**config.mk**
```make
export PLATFORM = asap7
export DESIGN_NAME = if_fetch_unit
export DESIGN_NICKNAME = d
export VERILOG_FILES = /design/src/rtl/if_pkg.sv /design/src/rtl/if_fetch_fifo.sv /design/src/rtl/if_fetch_unit.sv
export SDC_FILE = /design/constraint.sdc
export NUM_CORES = 1
export LEC_CHECK = 0
export BUFFER_PORTS_ARGS = -buffer_cell BUFx2_ASAP7_75t_R
export CAP_MARGIN = 20
export CORE_AREA = 2 2 27.9 17.8
export CORNER = BC
export CTS_CLUSTER_DIAMETER = 20
export DETAILED_ROUTE_END_ITERATION = 8
export DIE_AREA = 0 0 29.9 19.8
export PLACE_DENSITY = 0.76
export SYNTH_ARGS = -nofsm -noshare
export SYNTH_HDL_FRONTEND = slang
export SYNTH_SLANG_ARGS = --single-unit
```
**constraint.sdc**
```tcl
# times in ps, capacitances in fF
create_clock -name clk -period 510 [get_ports clk]
set_input_delay 76.5 -clock clk [delete_from_list [all_inputs] [get_ports clk]]
set_output_delay 76.5 -clock clk [all_outputs]
set_load 0.5 [all_outputs]
```
**src/rtl/if_pkg.sv**
```systemverilog
// Shared definitions for the instruction-fetch block.
//   fetch_state_t : fetch FSM states (FAULT is reachable only when the
//                   FETCH_BOUND_CHECK_EN build option is defined)
//   INST_BYTES    : byte stride between sequential instruction words
//   fetch_entry_t : one prefetch buffer entry {pc, inst}
package if_pkg;

  typedef enum logic [1:0] {
    BOOT  = 2'd0,
    RUN   = 2'd1,
    FAULT = 2'd2
  } fetch_state_t;

  localparam int unsigned INST_BYTES = 4;

  typedef struct packed {
    logic [31:0] pc;
    logic [31:0] inst;
  } fetch_entry_t;

endpackage

```
**src/rtl/if_fetch_fifo.sv**
```systemverilog
// Prefetch buffer: DEPTH-entry FIFO of fetch entries with synchronous flush.
// Ports:
//   clk, rst_n : clock, asynchronous active-low reset
//   push, din  : write din at the write pointer
//   pop        : advance the read pointer
//   flush      : empty the buffer; wins over push and pop
//   count      : number of valid entries (0..DEPTH)
//   head       : entry at the read pointer (storage value, even when empty)
// The caller guarantees no push when full unless a pop happens in the same cycle.
module if_fetch_fifo
  import if_pkg::*;
#(
  parameter int DEPTH = 4,
  localparam int PW = $clog2(DEPTH),
  localparam int CW = PW + 1
) (
  input  logic         clk,
  input  logic         rst_n,
  input  logic         push,
  input  logic         pop,
  input  logic         flush,
  input  fetch_entry_t din,
  output logic [CW-1:0] count,
  output fetch_entry_t head
);

  fetch_entry_t  mem [DEPTH];
  logic [PW-1:0] wr_ptr;
  logic [PW-1:0] rd_ptr;

  // Storage is cleared on reset so the head reads as zero out of reset.
  always_ff @(posedge clk or negedge rst_n) begin
    if (!rst_n) begin
      wr_ptr <= '0;
      rd_ptr <= '0;
      count  <= '0;
      for (int i = 0; i < DEPTH; i++) begin
        mem[i] <= '0;
      end
    end else if (flush) begin
      wr_ptr <= '0;
      rd_ptr <= '0;
      count  <= '0;
    end else begin
      if (push) begin
        mem[wr_ptr] <= din;
        wr_ptr      <= wr_ptr + 1'b1;
      end
      if (pop) begin
        rd_ptr <= rd_ptr + 1'b1;
      end
      count <= count + CW'(push) - CW'(pop);
    end
  end

  assign head = mem[rd_ptr];

endmodule

```
**src/rtl/if_fetch_unit.sv**
```systemverilog
// Instruction-fetch unit: owns the PC, fetches sequentially from a
// combinational instruction memory and buffers {pc, inst} pairs for decode.
// Ports:
//   clk, rst_n                : clock, asynchronous active-low reset
//   fetch_en                  : allow new fetches (pops continue when low)
//   imem_addr / imem_inst     : instruction memory address / read data
//   redirect_valid/_pc        : branch/jump redirect from execute
//   out_valid/_ready/_inst/_pc: valid/ready handshake towards decode
//   fetch_fault               : sticky out-of-bounds/misaligned fetch flag
// Build option FETCH_BOUND_CHECK_EN: enables the PC bound/alignment check and
// the FAULT state; without it fetch_fault stays 0 and any PC is fetched.
module if_fetch_unit
  import if_pkg::*;
#(
  parameter logic [31:0] RESET_PC  = 32'h0000_0000,
  parameter int          DEPTH     = 4,
  parameter int          MEM_WORDS = 64
) (
  input  logic        clk,
  input  logic        rst_n,
  input  logic        fetch_en,
  output logic [31:0] imem_addr,
  input  logic [31:0] imem_inst,
  input  logic        redirect_valid,
  input  logic [31:0] redirect_pc,
  output logic        out_valid,
  input  logic        out_ready,
  output logic [31:0] out_inst,
  output logic [31:0] out_pc,
  output logic        fetch_fault
);

  localparam int          CW       = $clog2(DEPTH) + 1;
  localparam logic [31:0] PC_LIMIT = 32'(MEM_WORDS * INST_BYTES);

  fetch_state_t  state_q, state_d;
  logic [31:0]   pc_q, pc_d;
  logic          fault_q, fault_set, fault_clr;
  logic          push, pop, room;
  logic [CW-1:0] count;
  logic [31:0]   redirect_target;
  logic          pc_bad, target_ok;
  fetch_entry_t  din, head;

`ifdef FETCH_BOUND_CHECK_EN
  // Misaligned redirect targets keep their low bits so the check can catch them.
  assign redirect_target = redirect_pc;
  assign pc_bad          = (pc_q[1:0] != 2'b00) | (pc_q >= PC_LIMIT);
  assign target_ok       = (redirect_pc[1:0] == 2'b00) & (redirect_pc < PC_LIMIT);
`else
  logic unused_bits;
  assign redirect_target = {redirect_pc[31:2], 2'b00};
  assign pc_bad          = 1'b0;
  assign target_ok       = 1'b1;
  // Bits not needed when the bound check is compiled out.
  assign unused_bits     = ^{redirect_pc[1:0], PC_LIMIT};
`endif

  assign pop  = out_valid & out_ready;
  assign room = (count < CW'(DEPTH)) | pop;

  always_comb begin
    state_d   = state_q;
    pc_d      = pc_q;
    push      = 1'b0;
    fault_set = 1'b0;
    fault_clr = 1'b0;
    case (state_q)
      BOOT: begin
        // One settle cycle for imem_addr after reset release.
        state_d = RUN;
        if (redirect_valid) pc_d = redirect_target;
      end
      RUN: begin
        if (redirect_valid) begin
          pc_d = redirect_target;
        end else if (pc_bad) begin
          state_d   = FAULT;
          fault_set = 1'b1;
        end else if (fetch_en && room) begin
          push = 1'b1;
          pc_d = pc_q + 32'(INST_BYTES);
        end
      end
      FAULT: begin
        if (redirect_valid) begin
          pc_d = redirect_target;
          if (target_ok) begin
            state_d   = RUN;
            fault_clr = 1'b1;
          end
        end
      end
      default: state_d = BOOT;
    endcase
  end

  always_ff @(posedge clk or negedge rst_n) begin
    if (!rst_n) begin
      state_q <= BOOT;
      pc_q    <= RESET_PC;
      fault_q <= 1'b0;
    end else begin
      state_q <= state_d;
      pc_q    <= pc_d;
      if (fault_set)      fault_q <= 1'b1;
      else if (fault_clr) fault_q <= 1'b0;
    end
  end

  assign din.pc   = pc_q;
  assign din.inst = imem_inst;

  // A redirect flushes the buffer; a same-cycle pop counts as consumed.
  if_fetch_fifo #(.DEPTH(DEPTH)) u_fifo (
    .clk   (clk),
    .rst_n (rst_n),
    .push  (push),
    .pop   (pop),
    .flush (redirect_valid),
    .din   (din),
    .count (count),
    .head  (head)
  );

  assign imem_addr   = pc_q;
  assign out_valid   = (count != '0);
  assign out_inst    = head.inst;
  assign out_pc      = head.pc;
  assign fetch_fault = fault_q;

endmodule
```
==> results.tsv, run 1 <==
metric	value	unit
die_area	592	um2
cts_num_sinks	286	
routed_wl	4830	um
start_util	55.0	%
hold_class	in2async	
firstDrtPassIters	4	
insertion_delay	64	ps
antennaDiodeCount	0	
postRouteAntennaNets	0	
skew	5.42	ps
io_buffers	159	
die_w	29.9	um
cts_setup_buffers	0	
critPathKind	reg2out	
area_delta_synth_final	12.2	%
ir_worst_vdd	5660	uV
viasPerCell	7.47	
p_per_area	15100	mW/mm2
netlist_area	218	um2
clock_tree.buffer_depth	3	
grtUsageTotal	9.56	%
gp_congestion	0.543	
drc	0	
status	completed	
wl_m2	1740	um
hold_viol	0	
htreeDepth	1	
ys_async_sr_fraction	100	%
yosysSeqAreaShare	49.6	%
dr_wl_m3	2290	um
synth_top_area_share	49.6	%
worstPathMaxFanout	81	
report.final.slew_viol_count	0	
chipHeight	19.8	um
rows	57	
grt_pass1_wl	7440	um
m4_length	572	um
synth-seq-cells	286	
clk_pin_slew_worst_paths	15	ps
synth_cell_types	35	
rsz0062_at_grt	no	
fmax	2420	MHz
worst_pin_slew	266	ps
min_period_over_period	81.1	%
dp_slack	151	ps
fin_ws	96.3	ps
cp-start-kind	flop	
crit_path_end_kind	primary output	
numCtsBuffers	15	
syn_inst	1542	
grt_overflow	0	
grt_max_degree	131	
ioPinCount	167	
yosysWarnings	1	
period_needed	414	ps
clockRootBuffer	BUFx8	
cap_violations	0	
max_slew_margin	16.9	%
hpwlAfterDp	3110	um
arrival	337	ps
grt_pass1_vias	13500	
setup_viol	0	
avgSynthCellArea	0.142	um2
cts_hold_buf	0	
power.leakage	121	nW
num_vias	15300	
yosysTopAreaCell	DFFASRHQNx1	
synthTopCellsByArea	DFFASRHQNx1 (50%), AO21x1 (9.8%), NAND2x1 (7.5%), OA21x2 (6.1%), NOR2x1 (5.3%)	
required	434	ps
nets	1965	
first_iter_violations	408	
cts_tree	built	
fin_setup_tns	0	ps
wl_per_cell	2.36	um
drive_gt1_share	25.9	%
coreArea	397	um2
synth_flop_cell	DFFASRHQNx1	
cts-resized-gates	0	
[critical path, stage by stage (launching register included)]
cell and delay [ps]:
DFFASRHQNx1 54, BUFx6f 27, BUFx16f 34, OA211x2 52, AO21x1 18, BUFx2 15
[cells by family (layout without fill, tap and decap cells)]
family | Yosys count | after routing | synth area share [%]
AO/OA/AOI/OAI | 524 | 524 | 24.2
AND/OR/NAND/NOR | 454 | 454 | 18.4
flip-flops | 286 | 286 | 49.6
buffers and inverters | 271 | 341 | 7.26
XOR/XNOR | 3 | 3 | 0.220
adder cells (fa/ha/maj) | 2 | 2 | 0.154
other | 2 | 292 | 0.0401
[placed cells by master, fill, tap and decap left out, types with 7 or more instances in the layout]
cell	Yosys	final
AND2x2	39	39
AO21x1	245	245
AOI21x1	11	11
AOI22x1	8	8
BUFx16f	0	13
BUFx2	129	162
BUFx3	3	10
BUFx6f	1	9
DFFASRHQNx1	286	286
INVx1	138	137
NAND2x1	188	188
NOR2x1	132	132
OA211x2	65	65
OA21x2	131	131
OAI21x1	42	42
OR2x2	40	40
OR3x1	21	19
OR4x1	14	14
OR5x1	7	7
TIEHIx1	1	287
[path summary, 6_finish.rpt]
check / start / cells past startpoint / slack, ps / endpoint
max: u_fifo.rd_ptr[0] / 5 / 96 / out_pc[20]
min: rst_n / 1 / 15 / u_fifo.mem[179]
max reg2reg: state_q[0] / 6 / 185 / u_fifo.mem[102]
min reg2reg: u_fifo.mem[30] / 2 / 48 / u_fifo.mem[30]
max in group asynchronous: rst_n / 2 / 329 / u_fifo.mem[35]
min in group clk: redirect_pc[23] / 3 / 26 / imem_addr[23]
[area by class of cell]
cell class,instances,area [um2]
clock buffers,21,5.02
clock inverters,3,0.219
fillers,2095,152
inverters,138,6.05
multi-input cells,983,94.2
flip-flops and latches,286,108
well taps,143,4.17
tie cells,292,12.8
repair buffers,179,14.1
[cell usage after synthesis (2+ instances only)]
master,n
OR2x2,40
AOI21x1,11
DFFASRHQNx1,286
BUFx2,129
NOR2x1,132
OA21x2,131
OR5x1,7
OR4x1,14
XNOR2x2,3
AND2x2,39
OR3x1,21
NAND2x1,188
OAI21x1,42
AND3x1,10
BUFx3,3
OA211x2,65
OAI22x1,5
AO22x1,5
AO32x1,6
AO21x1,245
INVx1,138
AOI22x1,8
OA22x2,2
[flip-flops by register name, indices dropped and copies added, names as in the netlist]
| register | flops |
|---|---|
| imem_addr | 30 |
| u_fifo.wr_ptr | 2 |
| u_fifo.rd_ptr | 2 |
| u_fifo.count | 3 |
| state_q | 1 |
| u_fifo.mem | 248 |
[metrics by stage]
| step | cells | cell area, um2 | power [W] | utilization, % | hold WS (ps) |
|---|---|---|---|---|---|
| 6_report | 2045 | 245 | 0.00370 | 61.7 | 14.5 |
| 5_1_grt | 2045 | 245 | 0.00383 | 61.7 | 9.18 |
| 4_1_cts | 2044 | 245 | 0.00371 | 61.6 | 19.7 |
| 3_5_place_dp | 2020 | 239 | 0.00316 | 60.3 | 47.4 |
| 3_3_place_gp | 2020 | 239 | 0.00314 | 60.3 | 47.3 |
| 2_1_floorplan | 1832 | 231 | 0.00279 | - | 45.5 |
[report_power, final]
group,switching (W),internal (W)
sequential,0.000267,0.00132
clock,0.000285,0.000272
combinational,0.000688,0.000872
[per-layer routing]
layer	share of wire, %	GRT usage, %	up-vias
M1	-	-	5482
M2	36	23.6	8505
M3	47	18.7	1123
M4	12	2.17	165
M5	4.5	2.40	4
M6	0	0	0
M7	0	0	-
Note: power is estimated with default switching activity, not from simulation.
==> inputs of run 2 (changes only) <==
==> constraint.sdc (replaced) <==
# times in ps, capacitances in fF
create_clock -name clk -period 420 [get_ports clk]
set_input_delay 63 -clock clk [delete_from_list [all_inputs] [get_ports clk]]
set_output_delay 63 -clock clk [all_outputs]
set_load 0.5 [all_outputs]
==> run 2 against run 1 <==
Utilization increased by 0.32 points. Sequential share of layout area decreased by 0.23 points. Worst setup slack got worse by 24 ps. Count of clock-buffer cells in the layout increased by 1. Largest cell class unchanged.
==> results.tsv, run 2 (synthesis results as in run 1) <==
metric	value	unit	change
status	completed		
ioPinCount	167		unchanged
die_area	592	um2	unchanged
report.final.slew_viol_count	0		unchanged
required	357	ps	-77 ps
min_period_over_period	82.8	%	
wl_per_cell	2.34	um	-1.0%
nets	1973		+0.41%
crit_path_end_kind	primary output		
antennaDiodeCount	0		unchanged
grt_overflow	0		unchanged
largest_reg_flops	248		unchanged
hold_viol	0		unchanged
cts_setup_buffers	0		unchanged
clockRootBuffer	BUFx8		
n_fill_cell	2118		+1.1%
die_w	29.9	um	unchanged
cts_hold_buf	0		unchanged
cap_violations	0		unchanged
critPathMaxStageDelay	57	ps	+3 ps
area_delta_synth_final	12.8	%	
skew	6.74	ps	+1.32 ps
num_vias	15300		-0.065%
viasPerCell	7.43		-0.50%
max_slew_margin	49.8	%	+33 points
critPathKind	reg2out		
fin_setup_tns	0	ps	unchanged
rows	57		unchanged
worstPathMaxFanout	37		-54%
dp_slack	92.1	ps	-59.1 ps
gp_congestion	0.543		about the same
setup_viol	0		unchanged
arrival	285	ps	-52 ps
htreeDepth	1		unchanged
coreArea	397	um2	unchanged
cpMaxStageDelayCell	INVx1		
regMostFlops	u_fifo.mem		
io_buffers	159		unchanged
cp-start-kind	flop		
cp_cell_sequence	INVx1, BUFx6f, OA211x2, AO21x1, BUFx2		
start_util	55.0	%	unchanged
insertion_delay	64	ps	about the same
grtUsageTotal	9.54	%	-0.024 points
first_iter_violations	407		-0.25%
multi_input_area	94.2	um2	unchanged
grt_pass1_wl	7440	um	about the same
fin_ws	72.1	ps	-24.2 ps
grt_max_degree	85		-35%
ff_latch_area	108	um2	unchanged
postRouteAntennaNets	0		unchanged
cts_tree	built		
firstDrtPassIters	4		unchanged
routed_wl	4800	um	-0.58%
worst_pin_slew	161	ps	-106 ps
layout_common_cells	TIEHIx1 (287), DFFASRHQNx1 (286), AO21x1 (245), NAND2x1 (188), BUFx2 (161)		
layout_commonest_cell	TIEHIx1		
chipHeight	19.8	um	unchanged
fmax	2870	MHz	
period_needed	348	ps	
cts-resized-gates	0		unchanged
power.leakage	123	nW	+1.4%
hold_class	in2async		
numCtsBuffers	15		unchanged
clk_pin_slew_worst_paths	16	ps	about the same
drc	0		unchanged
p_per_area	18400	mW/mm2	+22%
ir_worst_vdd	6440	uV	+14%
clock_tree.buffer_depth	3		unchanged
hpwlAfterDp	3170	um	+2.1%
rsz0062_at_grt	no		
cts_num_sinks	286		unchanged
drive_gt1_share	26.3	%	+0.35 points
grt_pass1_vias	13600		+0.62%
==> run 2: changes by cell type in the layout (fill, tap and decap cells not counted) <==
cell	previous run	this run
BUFx3	10	13
BUFx12	0	2
INVx5	0	2
INVx3	3	0
BUFx6f	9	15
INVx4	0	1
BUFx2	162	161
BUFx16f	13	12
==> run 2: area by class of cell <==
cell class / count / area share (%)
clock buffer: 22 / 2.20
clock inverter: 3 / 0.118
inverter: 138 / 2.46
multi-input combinational: 983 / 38.3
sequential: 286 / 44.0
tap: 143 / 1.69
tie: 292 / 5.19
timing repair buffer: 187 / 6.07
==> run 2: path summary, 6_finish.rpt <==
kind	startpoint	endpoint	slack (ps)	cells past startpoint
setup / recovery	u_fifo.rd_ptr[1]	out_pc[23]	72	5
hold / removal	rst_n	u_fifo.mem[52]	1	1
setup reg to reg	imem_addr[6]	imem_addr[27]	105	5
hold reg to reg	u_fifo.mem[27]	u_fifo.mem[27]	48	2
max in group asynchronous	rst_n	u_fifo.mem[236]	286	2
min in group clk	imem_inst[6]	u_fifo.mem[198]	13	2
==> run 2: layer usage <==
| metal | global-route usage, % | wire [um] | part of all wire, % |
|---|---|---|---|
| M4 | 2.13 | 538 | 11 |
| M6 | 0 | 0 | 0 |
| M5 | 2.36 | 213 | 4.4 |
| M3 | 18.8 | 2280 | 48 |
| M7 | 0 | 0 | 0 |
| M2 | 23.4 | 1760 | 37 |
==> run 2: stage by stage <==
stage	instance area [um2]	cells	util (%)	hold WS, ps	power [W]
after global placement	241	2029	60.6	47.2	0.00381
final	246	2054	62.0	0.970	0.00452
after floorplan	231	1832	-	45.5	0.00339
after global routing	246	2054	62.0	0.821	0.00468
after detailed placement	241	2029	60.6	47.2	0.00383
after CTS	246	2054	62.0	5.05	0.00454
==> run 2: report_power, final <==
part	leakage [nW]	internal [W]	switching, W
Clock	5.49	0.000361	0.000354
Sequential	33.5	0.00160	0.000326
Combinational	83.7	0.00105	0.000832
Total	123	0.00301	0.00151
==> run 2: worst max-delay path: cells and delay by family (launching register included) <==
kind	cells	cell delay, ps
DFF	1	43
buffers and inverters	3	113
AOI/OAI and AO/OA	2	56
==> inputs of run 3 (changes only) <==
==> constraint.sdc (replaced) <==
# times in ps, capacitances in fF
create_clock -name clk -period 348 [get_ports clk]
set_input_delay 52.2 -clock clk [delete_from_list [all_inputs] [get_ports clk]]
set_output_delay 52.2 -clock clk [all_outputs]
set_load 0.5 [all_outputs]
==> run 3 against run 2 <==
Sequential share of layout area fell by 0.55 points. Register-to-register slack got worse by 51 ps. Combinational power rose by 23%. Count of clock-buffer cells in the layout did not move. Non-clock buffer count is 28 higher. Die area is the same.
==> results.tsv, run 3 (synthesis results as in run 1) <==
metric	value	unit	change
worstReg2RegEnd	imem_addr[21]		
cts_num_sinks	286		unchanged
critPathKind	reg2out		
ir_worst_vdd	11800	uV	+84%
clockRootBuffer	BUFx8		
report.final.slew_viol_count	0		unchanged
grt_pass1_vias	13900		+2.2%
worst_pin_slew	150	ps	-10.5 ps
num_vias	15400		+1.0%
hpwlAfterDp	3210	um	+1.3%
timing.rr.start	imem_addr[4]		
gp_congestion	0.550		+1.3%
coreArea	397	um2	unchanged
skew	7.83	ps	+1.09 ps
io_buffers	159		unchanged
first_iter_violations	361		-11%
die_area	592	um2	unchanged
routed_wl	4840	um	+0.83%
chipHeight	19.8	um	unchanged
ff_latch_area	108	um2	unchanged
p_per_area	22100	mW/mm2	+21%
required	296	ps	-61 ps
crit_path_end_kind	primary output		
numCtsBuffers	15		unchanged
min_period_over_period	94.7	%	
status	completed		
wl_per_cell	2.32	um	-0.52%
grt_pass1_wl	7570	um	+1.8%
largest_reg_flops	248		unchanged
cts-resized-gates	0		unchanged
nets	2001		+1.4%
dp_slack	62.9	ps	-29.2 ps
cts_tree	built		
viasPerCell	7.41		-0.34%
grtUsageTotal	9.70	%	+0.16 points
hold_class	in2async		
postRouteAntennaNets	0		unchanged
grt_overflow	0		unchanged
area_delta_synth_final	14.2	%	
start_util	55.0	%	unchanged
n_fill_cell	2107		-0.52%
htreeDepth	1		unchanged
period_needed	330	ps	
setup_viol	0		unchanged
antennaDiodeCount	0		unchanged
holdWs	1.52	ps	+0.546 ps
layout_commonest_cell	TIEHIx1		
max_slew_margin	53.1	%	+3.3 points
drc	0		unchanged
power.leakage	126	nW	+2.6%
drive_gt1_share	27.3	%	+1.1 points
rr_worst_depth	6		+1
multi_input_area	94.2	um2	unchanged
arrival	277	ps	-7 ps
die_w	29.9	um	unchanged
regMostFlops	u_fifo.mem		
dp_cells	2039		+0.49%
worstPathMaxFanout	106		+190%
cap_violations	0		unchanged
cp-start-kind	flop		
hold_viol	0		unchanged
rsz0062_at_grt	no		
fin_cells	2082		+1.4%
layout_common_cells	TIEHIx1 (287), DFFASRHQNx1 (286), AO21x1 (245), NAND2x1 (188), BUFx2 (177)		
fmax	3030	MHz	
ioPinCount	167		unchanged
insertion_delay	67	ps	+2 ps
fin_setup_tns	0	ps	unchanged
fin_ws	18.3	ps	-53.8 ps
grt_max_degree	112		+32%
clk_pin_slew_worst_paths	17	ps	about the same
r2r_slack	54	ps	-51 ps
clock_tree.buffer_depth	3		unchanged
cts_setup_buffers	0		unchanged
rows	57		unchanged
firstDrtPassIters	4		unchanged
run 3: worst max-delay path by stage:
stage,startpoint,end,slack (ps),cells past startpoint
global placement,imem_addr[6],imem_addr[21],65,6
detailed placement,imem_addr[4],imem_addr[21],63,6
global route,u_fifo.rd_ptr[0],out_inst[14],7,4
finish,u_fifo.rd_ptr[0],out_inst[5],18,4
CTS,u_fifo.rd_ptr[0],out_pc[7],35,4
floorplan,redirect_valid,u_fifo.mem[99],87,9
run 3: report_power, final:
| group | internal, W | switching (W) | leakage [nW] |
|---|---|---|---|
| logic | 0.00129 | 0.00102 | 86.5 |
| registers | 0.00193 | 0.000386 | 33.5 |
| clock network | 0.000472 | 0.000428 | 5.89 |
run 3: timing repair:
action / 4_1_cts / 5_1_grt
setup endpoints to repair: 0 / 19
hold endpoints to repair: 15 / 24
hold buffers: 4 / 14
run 3: critical path: stages (launching register included):
cell	delay (ps)
DFFASRHQNx1	62
BUFx24	33
OA211x2	46
AO21x1	18
BUFx2	15
run 3: final cells by class:
class | count | share of cell area [%]
Sequential cell | 286 | 43.5
Timing Repair Buffer | 215 | 7.11
Clock buffer | 22 | 2.32
Clock inverter | 3 | 0.0994
Tie cell | 292 | 5.12
Tap cell | 143 | 1.67
Multi-Input combinational cell | 983 | 37.8
Inverter | 138 | 2.43
run 3: stage by stage:
step / area [um2] / total power [W] / util, %
detailed placement: 242 / 0.00465 / 60.9
global placement: 242 / 0.00461 / 60.9
CTS: 248 / 0.00554 / 62.5
finish: 249 / 0.00552 / 62.8
global route: 249 / 0.00573 / 62.8
floorplan: 231 / 0.00409 / -
run 3: layer usage:
layer	wire (um)	share of wire [%]	vias up	global-route usage, %
M4	590	12	176	2.37
M1	-	-	5555	-
M2	1790	37	8556	24.0
M6	0	0	0	0
M7	0	0	-	0
M3	2240	46	1136	18.8
M5	216	4.5	2	2.48
